File: src/rtl/yutorina_pipeline_controller_if.sv
// Control bundle between the yutorina pipeline controller and the datapath stages.
// The master side is the controller; the slave side is the datapath.
interface yutorina_pipeline_controller_if #(
  parameter int STAGE_COUNT    = 5,
  parameter int ADDR_WIDTH     = 30,
  parameter int EXC_CODE_WIDTH = 3
);
  logic [STAGE_COUNT-1:0]    stall_request;
  logic                      branch_taken;
  logic [ADDR_WIDTH-1:0]     branch_target;
  logic                      exception;
  logic [EXC_CODE_WIDTH-1:0] exception_code;
  logic [ADDR_WIDTH-1:0]     exception_pc;
  logic                      eret;
  logic                      halt;
  logic                      resume;
  logic [STAGE_COUNT-1:0]    stage_stall;
  logic [STAGE_COUNT-1:0]    stage_flush;
  logic [ADDR_WIDTH-1:0]     new_pc;
  logic                      new_pc_valid;
  logic [ADDR_WIDTH-1:0]     epc;
  logic [EXC_CODE_WIDTH-1:0] cause;
  logic                      register_write_enable_;
  logic [1:0]                state;

  modport master (
    input  stall_request, branch_taken, branch_target, exception, exception_code,
           exception_pc, eret, halt, resume,
    output stage_stall, stage_flush, new_pc, new_pc_valid, epc, cause,
           register_write_enable_, state
  );

  modport slave (
    output stall_request, branch_taken, branch_target, exception, exception_code,
           exception_pc, eret, halt, resume,
    input  stage_stall, stage_flush, new_pc, new_pc_valid, epc, cause,
           register_write_enable_, state
  );
endinterface

File: src/rtl/yutorina_pipeline_controller.sv
// Pipeline controller for the yutorina core: stall/flush arbitration, PC redirection,
// exception PC/cause capture and the active-low register-file write enable.
module yutorina_pipeline_controller #(
  parameter int                    STAGE_COUNT    = 5,
  parameter int                    ADDR_WIDTH     = 30,
  parameter int                    EXC_CODE_WIDTH = 3,
  parameter int                    BRANCH_STAGE   = 2,
  parameter logic [ADDR_WIDTH-1:0] RESET_VECTOR   = '0,
  parameter logic [ADDR_WIDTH-1:0] EXC_VECTOR     = ADDR_WIDTH'(1)
) (
  input logic clock,
  input logic reset,
  yutorina_pipeline_controller_if.master bus
);
  typedef enum logic [1:0] {
    BOOT   = 2'd0,
    RUN    = 2'd1,
    FLUSH  = 2'd2,
    HALTED = 2'd3
  } state_t;

  localparam logic [STAGE_COUNT-1:0] ALL_STAGES  = '1;
  localparam logic [STAGE_COUNT-1:0] ERET_MASK   = ALL_STAGES >> (STAGE_COUNT - BRANCH_STAGE - 1);
  localparam logic [STAGE_COUNT-1:0] BRANCH_MASK = ALL_STAGES >> (STAGE_COUNT - BRANCH_STAGE);

  state_t                    state_reg, state_next;
  logic [ADDR_WIDTH-1:0]     epc_reg;
  logic [EXC_CODE_WIDTH-1:0] cause_reg;
  logic                      capture;

  logic [STAGE_COUNT-1:0]    stall_mask;
  logic [STAGE_COUNT-1:0]    stall_bubble;
  logic                      hold_redirect;

  logic [STAGE_COUNT-1:0]    stall;
  logic [STAGE_COUNT-1:0]    flush;
  logic [ADDR_WIDTH-1:0]     new_pc;
  logic                      new_pc_valid;
  logic                      write_enable_n;

  // Stage i is held when any stage at or beyond i requests a stall; the stage just
  // past the highest requester gets a bubble so it does not re-execute.
  genvar gi;
  generate
    for (gi = 0; gi < STAGE_COUNT; gi++) begin : g_stall
      assign stall_mask[gi] = |bus.stall_request[STAGE_COUNT-1:gi];
      if (gi == 0) begin : g_head
        assign stall_bubble[gi] = 1'b0;
      end else begin : g_tail
        assign stall_bubble[gi] = stall_mask[gi-1] & ~stall_mask[gi];
      end
    end
  endgenerate

  // A held branch stage keeps its branch/eret, which is presented again later.
  assign hold_redirect = stall_mask[BRANCH_STAGE];

  always_ff @(posedge clock or posedge reset) begin
    if (reset) begin
      state_reg <= BOOT;
      epc_reg   <= '0;
      cause_reg <= '0;
    end else begin
      state_reg <= state_next;
      if (capture) begin
        epc_reg   <= bus.exception_pc;
        cause_reg <= bus.exception_code;
      end
    end
  end

  always_comb begin
    state_next     = state_reg;
    capture        = 1'b0;
    stall          = '0;
    flush          = '0;
    new_pc         = '0;
    new_pc_valid   = 1'b0;
    write_enable_n = 1'b1;

    unique case (state_reg)
      BOOT: begin
        flush        = ALL_STAGES;
        new_pc       = RESET_VECTOR;
        new_pc_valid = 1'b1;
        state_next   = RUN;
      end
      FLUSH: begin
        flush        = ALL_STAGES;
        new_pc       = EXC_VECTOR;
        new_pc_valid = 1'b1;
        state_next   = RUN;
      end
      RUN: begin
        if (bus.exception) begin
          flush      = ALL_STAGES;
          capture    = 1'b1;
          state_next = FLUSH;
        end else begin
          stall = stall_mask;
          flush = stall_bubble;
          if (bus.eret && !hold_redirect) begin
            new_pc       = epc_reg;
            new_pc_valid = 1'b1;
            flush        = flush | ERET_MASK;
          end else if (bus.branch_taken && !hold_redirect) begin
            new_pc       = bus.branch_target;
            new_pc_valid = 1'b1;
            flush        = flush | BRANCH_MASK;
          end else if (bus.halt) begin
            state_next = HALTED;
          end
          write_enable_n = stall[STAGE_COUNT-1] | flush[STAGE_COUNT-1];
        end
      end
      HALTED: begin
        if (bus.exception) begin
          flush      = ALL_STAGES;
          capture    = 1'b1;
          state_next = FLUSH;
        end else begin
          stall = ALL_STAGES;
          if (bus.resume) begin
            state_next = RUN;
          end
        end
      end
      default: state_next = BOOT;
    endcase

    // Reset is asynchronous, so the outputs must reflect it before any edge arrives.
    if (reset) begin
      capture        = 1'b0;
      stall          = '0;
      flush          = ALL_STAGES;
      new_pc         = '0;
      new_pc_valid   = 1'b0;
      write_enable_n = 1'b1;
    end
  end

  assign bus.stage_stall            = stall;
  assign bus.stage_flush            = flush;
  assign bus.new_pc                 = new_pc;
  assign bus.new_pc_valid           = new_pc_valid;
  assign bus.epc                    = epc_reg;
  assign bus.cause                  = cause_reg;
  assign bus.register_write_enable_ = write_enable_n;
  assign bus.state                  = state_reg;
endmodule

File: src/flat_wrapper.sv
// flat-port wrapper written by rule: the top's interface ports become plain ports
module yutorina_pipeline_controller_flat 
#(
  parameter int                    STAGE_COUNT    = 5,
  parameter int                    ADDR_WIDTH     = 30,
  parameter int                    EXC_CODE_WIDTH = 3,
  parameter int                    BRANCH_STAGE   = 2,
  parameter logic [ADDR_WIDTH-1:0] RESET_VECTOR   = '0,
  parameter logic [ADDR_WIDTH-1:0] EXC_VECTOR     = ADDR_WIDTH'(1)
)
  (clock, reset, bus_stall_request, bus_branch_taken, bus_branch_target, bus_exception, bus_exception_code, bus_exception_pc, bus_eret, bus_halt, bus_resume, bus_stage_stall, bus_stage_flush, bus_new_pc, bus_new_pc_valid, bus_epc, bus_cause, bus_register_write_enable_, bus_state);
  yutorina_pipeline_controller_if #(.STAGE_COUNT(STAGE_COUNT), .ADDR_WIDTH(ADDR_WIDTH), .EXC_CODE_WIDTH(EXC_CODE_WIDTH)) bus_i ();
  input logic clock;
  input logic reset;
  input wire logic [$bits(bus_i.stall_request)-1:0] bus_stall_request;
  input wire logic [$bits(bus_i.branch_taken)-1:0] bus_branch_taken;
  input wire logic [$bits(bus_i.branch_target)-1:0] bus_branch_target;
  input wire logic [$bits(bus_i.exception)-1:0] bus_exception;
  input wire logic [$bits(bus_i.exception_code)-1:0] bus_exception_code;
  input wire logic [$bits(bus_i.exception_pc)-1:0] bus_exception_pc;
  input wire logic [$bits(bus_i.eret)-1:0] bus_eret;
  input wire logic [$bits(bus_i.halt)-1:0] bus_halt;
  input wire logic [$bits(bus_i.resume)-1:0] bus_resume;
  output wire logic [$bits(bus_i.stage_stall)-1:0] bus_stage_stall;
  output wire logic [$bits(bus_i.stage_flush)-1:0] bus_stage_flush;
  output wire logic [$bits(bus_i.new_pc)-1:0] bus_new_pc;
  output wire logic [$bits(bus_i.new_pc_valid)-1:0] bus_new_pc_valid;
  output wire logic [$bits(bus_i.epc)-1:0] bus_epc;
  output wire logic [$bits(bus_i.cause)-1:0] bus_cause;
  output wire logic [$bits(bus_i.register_write_enable_)-1:0] bus_register_write_enable_;
  output wire logic [$bits(bus_i.state)-1:0] bus_state;
  assign bus_i.stall_request = bus_stall_request;
  assign bus_i.branch_taken = bus_branch_taken;
  assign bus_i.branch_target = bus_branch_target;
  assign bus_i.exception = bus_exception;
  assign bus_i.exception_code = bus_exception_code;
  assign bus_i.exception_pc = bus_exception_pc;
  assign bus_i.eret = bus_eret;
  assign bus_i.halt = bus_halt;
  assign bus_i.resume = bus_resume;
  assign bus_stage_stall = bus_i.stage_stall;
  assign bus_stage_flush = bus_i.stage_flush;
  assign bus_new_pc = bus_i.new_pc;
  assign bus_new_pc_valid = bus_i.new_pc_valid;
  assign bus_epc = bus_i.epc;
  assign bus_cause = bus_i.cause;
  assign bus_register_write_enable_ = bus_i.register_write_enable_;
  assign bus_state = bus_i.state;
  yutorina_pipeline_controller #(.STAGE_COUNT(STAGE_COUNT), .ADDR_WIDTH(ADDR_WIDTH), .EXC_CODE_WIDTH(EXC_CODE_WIDTH), .BRANCH_STAGE(BRANCH_STAGE), .RESET_VECTOR(RESET_VECTOR), .EXC_VECTOR(EXC_VECTOR)) u_core (.clock(clock), .reset(reset), .bus(bus_i));
endmodule
File: config.mk
export PLATFORM = asap7
export DESIGN_NAME = yutorina_pipeline_controller_flat
export DESIGN_NICKNAME = d
export VERILOG_FILES = /design/src/rtl/yutorina_pipeline_controller_if.sv /design/src/rtl/yutorina_pipeline_controller.sv /design/src/flat_wrapper.sv
export SDC_FILE = /design/constraint.sdc
export NUM_CORES = 1
export LEC_CHECK = 0
export ABC_AREA = 1
export BUFFER_PORTS_ARGS = -buffer_cell BUFx3_ASAP7_75t_R
export CORE_MARGIN = 1.2
export CORE_UTILIZATION = 45
export CORNER = TC
export DETAILED_ROUTE_END_ITERATION = 12
export HOLD_SLACK_MARGIN = 5.0
export PLACE_DENSITY_LB_ADDON = 0.15
export SLEW_MARGIN = 25
export SYNTH_ARGS = -nofsm -noshare
export SYNTH_HDL_FRONTEND = slang
export SYNTH_SLANG_ARGS = --single-unit
export TNS_END_PERCENT = 5
File: constraint.sdc
# times in ps, capacitances in fF
create_clock -name clock -period 280 [get_ports clock]
set_input_delay 28 -clock clock [delete_from_list [all_inputs] [get_ports clock]]
set_output_delay 28 -clock clock [all_outputs]
set_load 2 [all_outputs]
File: asap7_excerpts/config.mk
# From asap7/config.mk (excerpt)
# The design's config.mk overrides what is set with ?=.
export DONT_USE_CELLS          = *x1p*_ASAP7* *xp*_ASAP7*
export DONT_USE_CELLS          += SDF* ICG*
export PLACE_DENSITY ?= 0.60
export MIN_ROUTING_LAYER       ?= M2
export MIN_CLK_ROUTING_LAYER   ?= M4
export MAX_ROUTING_LAYER       ?= M7
File: asap7_excerpts/tech.lef
# From asap7/lef/asap7_tech_1x_201209.lef (excerpt)
LAYER M2
  TYPE ROUTING ;
  DIRECTION HORIZONTAL ;
  WIDTH 0.018 ;
  PITCH 0.045 0.036 ;
END M2
LAYER M3
  TYPE ROUTING ;
  DIRECTION VERTICAL ;
  PITCH 0.036 ;
  WIDTH 0.018 ;
END M3
LAYER M4
  TYPE ROUTING ;
  DIRECTION HORIZONTAL ;
  PITCH 0.048 ;
  WIDTH 0.024 ;
END M4
LAYER M5
  TYPE ROUTING ;
  DIRECTION VERTICAL ;
  PITCH 0.048 ;
  WIDTH 0.024 ;
END M5
LAYER M6
  TYPE ROUTING ;
  DIRECTION HORIZONTAL ;
  PITCH 0.064 ;
  WIDTH 0.032 ;
END M6
LAYER M7
  TYPE ROUTING ;
  DIRECTION VERTICAL ;
  PITCH 0.064 ;
  WIDTH 0.032 ;
  TYPE ROUTING ;
  DIRECTION VERTICAL ;
END M7
# From asap7/lef/asap7sc7p5t_28_R_1x_220121a.lef (excerpt)
SITE asap7sc7p5t
  CLASS CORE ;
  SIZE 0.054 BY 0.270 ;
END asap7sc7p5t
File: asap7_excerpts/setRC.tcl
# From asap7/setRC.tcl (excerpt)
# kohm/um and fF/um, for estimates until the routed wires are extracted.
set_layer_rc -layer M2 -resistance 4.62311E-02 -capacitance 1.84542E-01
set_layer_rc -layer M3 -resistance 3.63251E-02 -capacitance 1.53955E-01
set_layer_rc -layer M4 -resistance 2.03083E-02 -capacitance 1.89434E-01
set_layer_rc -layer M5 -resistance 1.93005E-02 -capacitance 1.71593E-01
set_layer_rc -layer M6 -resistance 1.18619E-02 -capacitance 1.76146E-01
set_layer_rc -layer M7 -resistance 1.25311E-02 -capacitance 1.47030E-01
set_wire_rc -signal -resistance 3.23151E-02 -capacitance 1.73323E-01
set_wire_rc -clock -resistance 5.13971E-02 -capacitance 1.44549E-01
File: asap7_excerpts/cells.lib
/* Parts of the Liberty data used for synthesis and timing (excerpt, values as in the source).
   Cells: for some kinds of gate, the type with the most total area after synthesis (run 1). Some
   cells of the worst setup path after synthesis (run 1) are included. Delay tables are given for
   some arcs of that path. Where several tables fit an arc's edges, the slowest sets its delay;
   tables that set no delay on this path are left out. The other tables are samples, cut to their
   first index points. Units and nominal conditions, the same in each file, are given once. Other
   cells, attributes and tables are omitted. */
/* asap7/lib/NLDM/asap7sc7p5t_AO_RVT_TT_nldm_211120.lib.gz */
library (asap7sc7p5t_AO_RVT_TT_nldm_211120) {
  delay_model : table_lookup;
  capacitive_load_unit (1,ff);
  leakage_power_unit : "1pW";
  time_unit : "1ps";
  voltage_unit : "1V";
  input_threshold_pct_fall : 50;
  input_threshold_pct_rise : 50;
  nom_temperature : 25;
  nom_voltage : 0.7;
  output_threshold_pct_fall : 50;
  output_threshold_pct_rise : 50;
  slew_lower_threshold_pct_fall : 10;
  slew_lower_threshold_pct_rise : 10;
  slew_upper_threshold_pct_fall : 90;
  slew_upper_threshold_pct_rise : 90;
  operating_conditions (PVT_0P7V_25C) {
    process : 1;
    temperature : 25;
    voltage : 0.7;
  }
  lu_table_template (delay_template_7x7_x1) {
    variable_1 : input_net_transition;
    variable_2 : total_output_net_capacitance;
  }
  cell (AO21x1_ASAP7_75t_R) {
    area : 0.08748;
    pin (Y) {
      direction : output;
      function : "(A1 * A2) + (B)";
      max_capacitance : 46.08;
      timing () {
        related_pin : "B";
        timing_sense : positive_unate;
        timing_type : combinational;
        when : "(!A1 * A2)";
        cell_fall (delay_template_7x7_x1) {
          index_1 ("5, 10, 20, 40, 80, 160, 320");
          index_2 ("0.72, 1.44, 2.88, 5.76, 11.52, 23.04, 46.08");
          values ( \
            "20.81, 23.8612, 29.1279, 38.7999, 57.5879, 94.9455, 169.559", \
            "22.0584, 25.1099, 30.3734, 40.0511, 58.8442, 96.2096, 170.819", \
            "24.6174, 27.6486, 32.9208, 42.6057, 61.4042, 98.7667, 173.379", \
            "28.9417, 32.0751, 37.433, 47.1668, 65.987, 103.329, 177.942", \
            "35.149, 38.4277, 43.9538, 53.8348, 72.8262, 110.203, 184.794", \
            "44.1108, 47.6239, 53.3742, 63.4855, 82.4563, 120.003, 194.66", \
            "57.3373, 61.3034, 67.5283, 77.9373, 96.9572, 134.506, 209.271" \
          );
        }
      }
    }
    pin (A1) {
      direction : input;
      capacitance : 0.556025;
      rise_capacitance : 0.556025;
      fall_capacitance : 0.547479;
    }
    pin (A2) {
      direction : input;
      capacitance : 0.57002;
      rise_capacitance : 0.57002;
      fall_capacitance : 0.56961;
    }
    pin (B) {
      direction : input;
      capacitance : 0.570737;
      rise_capacitance : 0.56451;
      fall_capacitance : 0.570737;
    }
  }
  cell (AOI21x1_ASAP7_75t_R) {
    area : 0.11664;
    leakage_power () {
      value : 126.959;
    }
    pin (Y) {
      direction : output;
      function : "(!A1 * !B) + (!A2 * !B)";
      max_capacitance : 23.04;
    }
    pin (A1) {
      direction : input;
      capacitance : 1.11252;
      rise_capacitance : 1.09883;
      fall_capacitance : 1.11252;
    }
    pin (A2) {
      direction : input;
      capacitance : 0.963289;
      rise_capacitance : 0.963289;
      fall_capacitance : 0.962465;
    }
    pin (B) {
      direction : input;
      capacitance : 1.13437;
      rise_capacitance : 1.13437;
      fall_capacitance : 1.1324;
    }
  }
}
/* asap7/lib/NLDM/asap7sc7p5t_SEQ_RVT_TT_nldm_220123.lib */
library (asap7sc7p5t_SEQ_RVT_TT_nldm_220123) {
  lu_table_template (delay_template_7x7) {
    variable_1 : input_net_transition;
    variable_2 : total_output_net_capacitance;
  }
  power_lut_template (passive_power_template_7x1) {
    variable_1 : input_transition_time;
  }
  cell (DFFASRHQNx1_ASAP7_75t_R) {
    area : 0.37908;
    leakage_power () {
      value : 288.555;
    }
    pin (QN) {
      direction : output;
      function : "IQN";
      max_capacitance : 46.08;
      timing () {
        related_pin : "CLK";
        timing_sense : non_unate;
        timing_type : rising_edge;
        cell_fall (delay_template_7x7) {
          index_1 ("5, 10, 20, 40, 80, 160, 320");
          index_2 ("0.72, 1.44, 2.88, 5.76, 11.52, 23.04, 46.08");
          values ( \
            "52.3163, 58.133, 67.2161, 80.6453, 102.26, 141.037, 216.121", \
            "54.0278, 59.8579, 68.9454, 82.3745, 103.994, 142.767, 217.848", \
            "57.3852, 63.2169, 72.3062, 85.7377, 107.359, 146.133, 221.215", \
            "63.0432, 68.8819, 77.9739, 91.4094, 113.046, 151.79, 226.828", \
            "71.2421, 77.1001, 86.1947, 99.6339, 121.274, 160.028, 235.072", \
            "82.509, 88.3227, 97.4044, 110.844, 132.466, 171.227, 246.26", \
            "97.6352, 103.419, 112.47, 125.896, 147.549, 186.348, 261.403" \
          );
        }
      }
    }
    pin (CLK) {
      direction : input;
      capacitance : 0.462899;
      rise_capacitance : 0.462899;
      fall_capacitance : 0.461096;
      internal_power () {
        when : "(!D * !RESETN * !SETN * !QN)";
        rise_power (passive_power_template_7x1) {
          index_1 ("5, 10");
          values ( \
            "0.267014, 0.264108" \
          );
        }
      }
    }
    pin (D) {
      direction : input;
      capacitance : 0.561679;
      rise_capacitance : 0.561679;
      fall_capacitance : 0.558755;
    }
    pin (RESETN) {
      direction : input;
      capacitance : 0.73979;
      rise_capacitance : 0.73979;
      fall_capacitance : 0.737324;
    }
    pin (SETN) {
      direction : input;
      capacitance : 1.07945;
      rise_capacitance : 1.07724;
      fall_capacitance : 1.07945;
    }
    ff (IQN,IQNN) {
      clear : "!SETN";
      clocked_on : "CLK";
      next_state : "!D";
      preset : "!RESETN";
    }
  }
}
/* asap7/lib/NLDM/asap7sc7p5t_SIMPLE_RVT_TT_nldm_211120.lib.gz */
library (asap7sc7p5t_SIMPLE_RVT_TT_nldm_211120) {
  lu_table_template (delay_template_7x7_x1) {
    variable_1 : input_net_transition;
    variable_2 : total_output_net_capacitance;
  }
  power_lut_template (power_template_7x7_x1) {
    variable_1 : input_transition_time;
    variable_2 : total_output_net_capacitance;
  }
  cell (AND3x1_ASAP7_75t_R) {
    area : 0.08748;
    pin (Y) {
      direction : output;
      function : "(A * B * C)";
      max_capacitance : 46.08;
      timing () {
        related_pin : "A";
        timing_sense : positive_unate;
        timing_type : combinational;
        cell_rise (delay_template_7x7_x1) {
          index_1 ("5, 10, 20, 40, 80, 160, 320");
          index_2 ("0.72, 1.44, 2.88, 5.76, 11.52, 23.04, 46.08");
          values ( \
            "21.9032, 25.6856, 32.1542, 43.9193, 66.7778, 112.209, 202.934", \
            "23.199, 27.0287, 33.423, 45.264, 68.1175, 113.545, 204.27", \
            "26.0651, 29.7847, 36.242, 48.0587, 70.9473, 116.391, 207.117", \
            "30.938, 34.7693, 41.3084, 53.1461, 75.9972, 121.454, 212.187", \
            "37.527, 41.366, 47.9587, 60.032, 83.1851, 128.678, 219.423", \
            "46.8281, 50.8046, 57.4809, 69.4922, 92.6312, 138.593, 229.408", \
            "59.5596, 63.9331, 70.9588, 83.0421, 106.127, 151.84, 243.007" \
          );
        }
      }
    }
    pin (A) {
      direction : input;
      capacitance : 0.589755;
      rise_capacitance : 0.589102;
      fall_capacitance : 0.589755;
    }
    pin (B) {
      direction : input;
      capacitance : 0.553015;
      rise_capacitance : 0.553015;
      fall_capacitance : 0.541101;
    }
    pin (C) {
      direction : input;
      capacitance : 0.55229;
      rise_capacitance : 0.55229;
      fall_capacitance : 0.539277;
    }
  }
  cell (NAND2x1_ASAP7_75t_R) {
    area : 0.08748;
    leakage_power () {
      value : 91.2355;
    }
    pin (Y) {
      direction : output;
      function : "(!A) + (!B)";
      max_capacitance : 46.08;
      internal_power () {
        related_pin : "B";
        rise_power (power_template_7x7_x1) {
          index_1 ("5, 10, 20");
          index_2 ("0.72, 1.44");
          values ( \
            "0.193895, 0.201608", \
            "0.186267, 0.19231", \
            "0.178721, 0.183319" \
          );
        }
      }
    }
    pin (A) {
      direction : input;
      capacitance : 0.990183;
      rise_capacitance : 0.990183;
      fall_capacitance : 0.953971;
    }
    pin (B) {
      direction : input;
      capacitance : 0.990331;
      rise_capacitance : 0.988843;
      fall_capacitance : 0.990331;
    }
  }
}
# Word-level counts from Yosys, hierarchy flattened
# Cells that the tools add are included.
# word_totals
reg_bits	35
inputBits	75
output_inout_bits	77
word_cells	65
# classes
n_eq_ne	7
mux	35
bitwise_logic	9
reduce_logical	11
# ops
cell	n
2-to-1 mux 30 bit	4
one-hot mux 30 bit (2 select lines)	1
2-to-1 mux 5 bit	8
one-hot mux 5 bit (3 select lines)	1
2-to-1 mux 2 bit	7
!= test 3 bit, second input constant	4
2-to-1 mux 1 bit	10
one-hot mux 5 bit (2 select lines)	1
one-hot mux 2 bit (3 select lines)	1
OR reduction 2 bit	3
OR reduction 5 bit	1
bitwise AND 1 bit	4
== test 2 bit, second input constant	2
NOT 1 bit	4
AND reduction 4 bit	1
OR reduction 4 bit	1
2-to-1 mux 3 bit	1
OR reduction 3 bit	1
== test 2 x 1 -> 1 bit, second input constant	1
logical AND 1 bit	2
logical NOT 2 bit	1
one-hot mux 1 bit (2 select lines)	1
logical NOT 1 bit	1
bitwise OR 1 bit	1

# Logic depth before layout (Yosys ltp)
# Gate-level depths: netlist (run 1).
# logic_depth
word_depth	11
mapped_depth	8
ltp_nobuf	6

# Worst setup path before layout (run 1)
# Ideal clock, no wire load.
# synth_timing
kind	register -> output
startpoint	register u_core.state_reg[0] (netlist: u_core.bus.state[0])
endpoint	output bus_stage_flush[0]
arrival_ps	204.2
required_ps	252.0
slack_ps	47.8
path_stages_with_launch	5
n_path_buf	0
path_cell_list	DFFASRHQNx1 > INVx4 > AND3x1 > INVx1 > AO21x1
# synth_via
elab_chain_cells	4
elab_cells_between_ends	7
cone_classes	3 x eq/ne; 2 x mux; 2 x reduce/logical
# synth_lines
item	line_no	text
from (decl)	yutorina_pipeline_controller.sv:26	state_t state_reg, state_next;
from (signal assigned)	yutorina_pipeline_controller.sv:64	state_reg <= state_next;
== test 2 bit / logical NOT 2 bit (equally long branches)	yutorina_pipeline_controller.sv:81	unique case (state_reg)
OR reduction 2 bit (no source line)	n/a	
one-hot mux 5 bit (3 select lines) *	yutorina_pipeline_controller.sv:81	
2-to-1 mux 5 bit *	yutorina_pipeline_controller.sv:132	if (reset) begin
to (decl)	flat_wrapper.sv:25	output wire logic [$bits(bus_i.stage_flush)-1:0] bus_stage_flush;
# Mark *: on every way between the ends. The rest lies on a longest branch, timed or not.

# Worst setup path in the final report (run 1)
# layout_timing
startpoint	register u_core.state_reg[1] (netlist: u_core.bus.state[1])
endpoint	output bus_new_pc[26]
# layout_via
elab_chain_cells	3
elab_cells_between_ends	4
cone_classes	2 x eq/ne; 2 x mux
# layout_lines
item	line_no	text
== test 2 x 1 -> 1 bit / == test 2 bit (equally long branches)	yutorina_pipeline_controller.sv:81	
one-hot mux 30 bit (2 select lines) *	yutorina_pipeline_controller.sv:81	
2-to-1 mux 30 bit *	yutorina_pipeline_controller.sv:132	
to (decl)	flat_wrapper.sv:26	output wire logic [$bits(bus_i.new_pc)-1:0] bus_new_pc;
# Marks and branches as above.

# The excerpt's cells in the synthesized netlist (run 1)
# synth_cell_usage
lib_cell	n	area_um2
DFFASRHQNx1	35	13.268
NAND2x1	62	5.424
AOI21x1	32	3.732
AO21x1	27	2.362
AND3x1	1	0.087
other types (23)	135	12.378
total	292	37.252

# Cell delays on the worst setup path before layout (run 1)
# Ideal clock, no wire load.
# synth_launch
kind	register -> output
launch_clk_at_ps	0.0
# synth_arcs
lib_cell	arc	edges	input_transition_ps	fanout	load_fF	cell_delay_ps
DFFASRHQNx1	CLK -> QN	rise -> fall	0.0	4	5.21	76.4
INVx4	A -> Y	fall -> rise	53.0	5	5.61	22.2
AND3x1	A -> Y	rise -> rise	25.6	6	4.40	43.9
INVx1	A -> Y	rise -> fall	45.0	5	3.74	28.9
AO21x1	B -> Y	fall -> fall	34.1	1	2.00	32.8
# synth_path_end
arrival_ps	204.2
required_ps	252.0
slack_ps	47.8

==> impl_metrics.py, run 1 <==
metrics = {
    "finish": {
        "seqCellArea_um2": 13.3,
        "area_growth_pct": 56.4,
        "drive_above_1_share_pct": 48.1,
        "layout.cells.non_filler": 604,
        "final_area_um2": 58.2,
        "final_core_util_pct": 72.5,
        "nets": 612,
        "multi_input_area_um2": 19.1,
        "fill_cells": 462,
        "largest_reg_flops": 30,
        "n_antenna_cell": 0,
    },
    "timing": {
        "max_freq_mhz": 3330,
        "final-hold-violation-count": 0,
        "clock_skew_ps": 3.44,
        "drv_slew": 0,
        "finalCritPeriodShare_pct": 107,
        "finalCriticalPeriod_ps": 300,
        "layout_setup_ws_ps": -20.0,
        "rsz0062_at_grt": "yes",
        "fin_setup_tns_ps": -574,
        "slew-limit-headroom_pct": 64.0,
        "finalSetupViolCount": 39,
        "worstMarginPinSlew_ps": 115,
    },
    "setup_path": {
        "arrival_ps": 272,
        "startpoint_type": "flip-flop",
        "crit_type": "flip-flop to output pin",
        "critical_path.max_fanout": 6,
        "end_kind": "output pin",
        "cp.required_ps": 252,
    },
    "power": {
        "p_per_area_nw_per_um2": 8320,
        "power_switching_mw": 0.172,
        "intPower_mw": 0.312,
        "switching_share_pct": 35.5,
        "ir_drop_mv": 2.56,
        "pwr-share-clk_pct": 19.9,
        "p_leak_nw": 51.3,
        "seqPwrFrac_pct": 35.6,
        "pwr-share-comb_pct": 44.5,
    },
    "route": {
        "firstDrtPassIters": 4,
        "wl_per_cell_um": 1.58,
        "via_count": 3374,
        "vias_per_cell": 5.59,
        "postRouteAntennaNets": 0,
        "wirelength_um": 957,
        "drt_iter0_drc": 32,
        "drc_errors": 0,
    },
    "place": {
        "placement.io_buffers": 151,
        "dp_hpwl_um": 753,
        "placed_area_um2": 52.6,
        "place.gp.congestion": 0.557,
        "place_inst": 539,
    },
    "floorplanning": {
        "io_pins": 152,
        "die_h_um": 11.5,
        "dieArea_um2": 132,
        "std_cell_rows": 33,
        "die_w_um": 11.5,
        "core_area_um2": 80.4,
        "start_util_pct": 46.4,
    },
    "global_routing": {
        "grt_usage_pct": 8.59,
        "grt_pass1_vias": 3378,
        "gr-total-overflow": 0,
        "grt_pass1_wl_um": 1510,
        "grt_max_degree": 36,
    },
    "clock_tree": {
        "cts_root_buffer": "BUFx2",
        "cts.sink_count": 35,
        "htree_levels": 2,
        "clkTransAtPathRegs_ps": 34,
        "clockBufferDepth": 2,
        "cts_tree": "done",
        "clkLatencyLatePin_ps": 51,
        "cts_buffers": 5,
    },
    "synthesis": {
        "synth_top_area_cell": "DFFASRHQNx1",
        "synth_top_area_share_pct": 35.6,
        "async_reset_ff_share_pct": 100,
        "synth.avg_cell_area_um2": 0.128,
        "synth_cells": 292,
        "yosys-top-cells-area": "DFFASRHQNx1 36%, NAND2x1 15%, AOI21x1 10%",
        "ys.flop_type": "DFFASRHQNx1",
        "synth_seq_cells": 35,
        "synth_cell_types": 28,
        "syn_area_um2": 37.3,
        "synth-seq-area-share_pct": 35.6,
        "ys_warn_count": 1,
    },
    "outcome": {
        "status": "finished with violations",
        "violations": "setup timing",
    },
    "job": {
        "cap_violations": 0,
    },
    "hold_path": {
        "hp-class": "primary input to flip-flop",
    },
}
[synthesized netlist by cell type, types with 2 or more instances]
cell type	number
DFFASRHQNx1	35
INVx4	2
AO21x2	10
NAND2x2	2
NOR2x1	39
AO21x1	27
NAND3x1	2
BUFx3	5
AOI21x1	32
AND2x2	5
BUFx6f	4
INVx1	39
BUFx12f	6
NAND2x1	62
NOR2x2	4
OAI21x1	5
INVx2	2
[kinds of logic (layout without fill, tap and decap cells)]
family | count (synthesis) | after routing | share of synthesized area (%)
other cells | 1 | 35 | 0.117
compound gates | 77 | 77 | 21.6
buf+inv | 61 | 273 | 13.0
flops | 35 | 35 | 35.6
simple gates | 118 | 118 | 29.6
[layout by cell type, fill, tap and decap left out, drive strengths merged, types with 3 or more instances in the layout]
cell type	instances
AND2	5
AO21	37
AOI21	32
BUF	228
DFFASRHQN	35
INV	45
NAND2	64
NAND3	3
NOR2	43
OAI21	5
TIEHI	35
[critical path: stages, from the launching register on]
cell         delay [ps]
DFFASRHQNx1          77
INVx4                15
NOR2x2               14
NAND2x2              17
NOR2x2               16
INVx4                20
BUFx6f               26
AOI21x1              10
BUFx3                22
[worst paths after layout]
| kind | from | end | slack (ps) | depth (start not counted) |
|---|---|---|---|---|
| worst max-delay path | u_core.bus.state[1] | bus_new_pc[26] | -20 | 8 |
| worst min-delay path | bus_exception_pc[26] | u_core.bus.epc[26] | 7 | 3 |
| worst max register to register | u_core.bus.state[0] | u_core.bus.epc[1] | 24 | 7 |
| worst min register to register | u_core.bus.epc[14] | u_core.bus.epc[14] | 75 | 2 |
| max in group asynchronous | reset | u_core.bus.epc[2] | 223 | 3 |
| min in group asynchronous | reset | u_core.bus.state[1] | 15 | 3 |
[routing by layer]
layer / track usage (%) / share of wire, % / vias to the layer above / routed length (µm)
M3: 17.5 / 48 / 230 / 458
M7: 0 / 0 / - / 0
M5: 4.02 / 7.9 / 2 / 76
M2: 17.4 / 33 / 1700 / 316
M1: - / - / 1353 / -
M6: 0 / 0 / 2 / 0
M4: 3.30 / 11 / 87 / 105
[metrics by stage]
step | hold slack [ps] | power (mW) | setup WS (ps)
2_1_floorplan | 25.1 | 0.295 | 47.8
3_3_place_gp | 43.2 | 0.370 | 23.1
3_5_place_dp | 43.4 | 0.372 | 19.9
4_1_cts | 5.05 | 0.482 | -17.0
5_1_grt | 5.00 | 0.501 | -32.7
6_report | 7.39 | 0.484 | -20.0
[power groups by stage]
| stage | logic (mW) | clock network, mW | registers, mW |
|---|---|---|---|
| 3_5_place_dp | 0.195 | 0 | 0.177 |
| 5_1_grt | 0.226 | 0.101 | 0.174 |
| 4_1_cts | 0.212 | 0.0974 | 0.172 |
| 3_3_place_gp | 0.194 | 0 | 0.176 |
| 2_1_floorplan | 0.121 | 0 | 0.174 |
| 6_report | 0.216 | 0.0962 | 0.172 |
[what timing repair did]
action / 4_1_cts / 5_1_grt
resized for setup: 10 / 2
endpoints found under the hold margin: 35 / 8
gates cloned: 1 / 1
setup buffers: 6 / 2
hold buffers: 39 / 8
endpoints found under the setup margin: 37 / 42
pin swaps: 2 / 1
[final cells by class]
type | instances | share of cell area, %
Inverter | 44 | 3.60
Clock inverter | 1 | 0.125
Tap cell | 66 | 3.30
Timing Repair Buffer | 221 | 33.5
Clock buffer | 7 | 1.28
Tie cell | 35 | 2.63
Sequential cell | 35 | 22.8
Multi-Input combinational cell | 195 | 32.8
(Power assumes the default switching activity.)
==> run 2, diff against run 1 <==
MAX_ROUTING_LAYER = M5   (was unset)
==> impl_metrics.py, run 2 (synthesis gave the netlist of run 1 again) <==
metrics = {
    "outcome": {
        "status": "finished with violations",
        "violations": "setup timing",
    },
    "route": {
        "wl_m2_um": 332,
        "vias_per_cell": 5.47,
        "dr_wl_m4_um": 82,
        "wirelength_um": 962,
        "m3_length_um": 458,
        "postRouteAntennaNets": 0,
        "wl_per_cell_um": 1.57,
        "via_count": 3350,
        "firstDrtPassIters": 2,
        "drt_iter0_drc": 53,
        "drc_errors": 0,
    },
    "floorplanning": {
        "std_cell_rows": 33,
        "dieArea_um2": 132,
        "core_area_um2": 80.4,
        "die_w_um": 11.5,
        "start_util_pct": 46.4,
        "die_h_um": 11.5,
        "io_pins": 152,
    },
    "finish": {
        "mostFrequentLayoutCell": "BUFx3",
        "final_core_util_pct": 73.0,
        "fill_cells": 449,
        "nets": 620,
        "largest_reg_flops": 30,
        "n_antenna_cell": 0,
        "layout.cells.non_filler": 612,
        "area_growth_pct": 57.5,
        "drive_above_1_share_pct": 48.9,
        "mostFrequentLayoutCells": "161 x BUFx3, 64 x BUFx2, 62 x NAND2x1, 39 x NOR2x1, 38 x INVx1",
    },
    "job": {
        "cap_violations": 0,
    },
    "global_routing": {
        "grt_usage_pct": 11.3,
        "grt_pass1_vias": 3355,
        "grt_pass1_wl_um": 1520,
        "busiest_layer": "M2",
        "grtUsagem2_pct": 17.7,
        "m4_usage_pct": 3.06,
        "use_m3_pct": 17.1,
        "grt_max_degree": 36,
        "gr-total-overflow": 0,
    },
    "clock_tree": {
        "cts_tree": "done",
        "cts.sink_count": 35,
        "clkLatencyLatePin_ps": 51,
        "cts_root_buffer": "BUFx2",
        "htree_levels": 2,
        "clkTransAtPathRegs_ps": 34,
        "clockBufferDepth": 2,
        "cts_buffers": 5,
    },
    "setup_path": {
        "crit_type": "flip-flop to output pin",
        "startpoint_type": "flip-flop",
        "arrival_ps": 270,
        "end_kind": "output pin",
        "cp.required_ps": 252,
        "critical_path.max_fanout": 10,
        "crit_path_cell_trace": "INVx4, NOR2x2, NAND2x2, NOR2x2, INVx4, BUFx12f, AOI21x1, BUFx3",
        "slowest_delay_ps": 77,
        "critPathBufInv": 4,
        "cpLargestDelayFamily": "flip-flops",
        "critical-path-slowest-cell": "DFFASRHQNx1",
    },
    "place": {
        "place.gp.congestion": 0.586,
        "place_inst": 539,
        "placement.io_buffers": 151,
        "dp_hpwl_um": 753,
    },
    "hold_path": {
        "hp-class": "primary input to flip-flop",
    },
    "timing": {
        "fin_hold_ws_ps": 8.29,
        "layout_setup_ws_ps": -17.6,
        "finalCritPeriodShare_pct": 106,
        "slew-limit-headroom_pct": 64.2,
        "finalCriticalPeriod_ps": 298,
        "drv_slew": 0,
        "worstMarginPinSlew_ps": 115,
        "fin_setup_tns_ps": -532,
        "clock_skew_ps": 4.10,
        "max_freq_mhz": 3360,
        "final-hold-violation-count": 0,
        "rsz0062_at_grt": "yes",
        "finalSetupViolCount": 39,
    },
    "power": {
        "p_per_area_nw_per_um2": 8260,
        "power_mw": 0.485,
        "ir_drop_mv": 2.61,
        "p_leak_nw": 51.2,
    },
}
-- run 2: cell types whose count changed in the layout (fill, tap and decap cells not counted) --
cell,previous run,this run
BUFx2,52,64
BUFx3,163,161
BUFx6f,9,7
-- run 2: layout make-up --
cell class / count / area (µm²) / share of cell area [%]
Clock inverter: 1 / 0.0729 / 0.124
Multi-Input combinational cell: 195 / 19.1 / 32.5
Timing Repair Buffer: 229 / 19.9 / 34.0
Tie cell: 35 / 1.53 / 2.61
Sequential cell: 35 / 13.3 / 22.6
Inverter: 44 / 2.10 / 3.58
Clock buffer: 7 / 0.744 / 1.27
Tap cell: 66 / 1.92 / 3.28
-- run 2: worst min-delay path: stages --
cell    delay (ps)
BUFx2           15
BUFx3           16
AO21x1          20
-- run 2: worst paths after layout --
check,to,cells after the start,slack [ps],from
worst min register to register,u_core.bus.epc[20],2,75,u_core.bus.epc[20]
worst min-delay path,u_core.bus.epc[21],3,8,bus_exception_pc[21]
worst max-delay path,bus_new_pc[13],8,-18,u_core.bus.state[1]
worst max register to register,u_core.bus.cause[0],7,25,u_core.bus.state[0]
max in group asynchronous,u_core.bus.epc[2],3,225,reset
min in group asynchronous,u_core.bus.state[1],3,13,reset
-- run 2: through the flow --
step | cell area (µm²) | setup WS (ps)
2_1_floorplan | 38.7 | 47.8
3_3_place_gp | 52.6 | 22.9
3_5_place_dp | 52.6 | 20.8
4_1_cts | 57.3 | -18.7
5_1_grt | 58.7 | -30.6
6_report | 58.7 | -17.6
-- run 2: what timing repair did --
| action | 4_1_cts | 5_1_grt |
|---|---|---|
| hold buffers | 42 | 17 |
| pin swaps | 2 | 2 |
| endpoints found under the setup margin | 37 | 42 |
| setup buffers | 5 | 1 |
| hold endpoints to repair | 35 | 17 |
| resized for setup | 8 | 0 |
-- run 2: power by group --
group	total [mW]	switching, mW	internal (mW)	leakage (nW)
sequential	0.172	0.0197	0.153	6.02
clock	0.0969	0.0504	0.0465	0.964
combinational	0.215	0.102	0.113	44.2
total	0.485	0.172	0.312	51.2
-- run 2: routing by layer --
metal	part of all wire (%)	vias up
M7	0	-
M5	9.1	0
M6	0	0
M3	48	212
M4	8.5	91
M2	35	1678
M1	-	1369
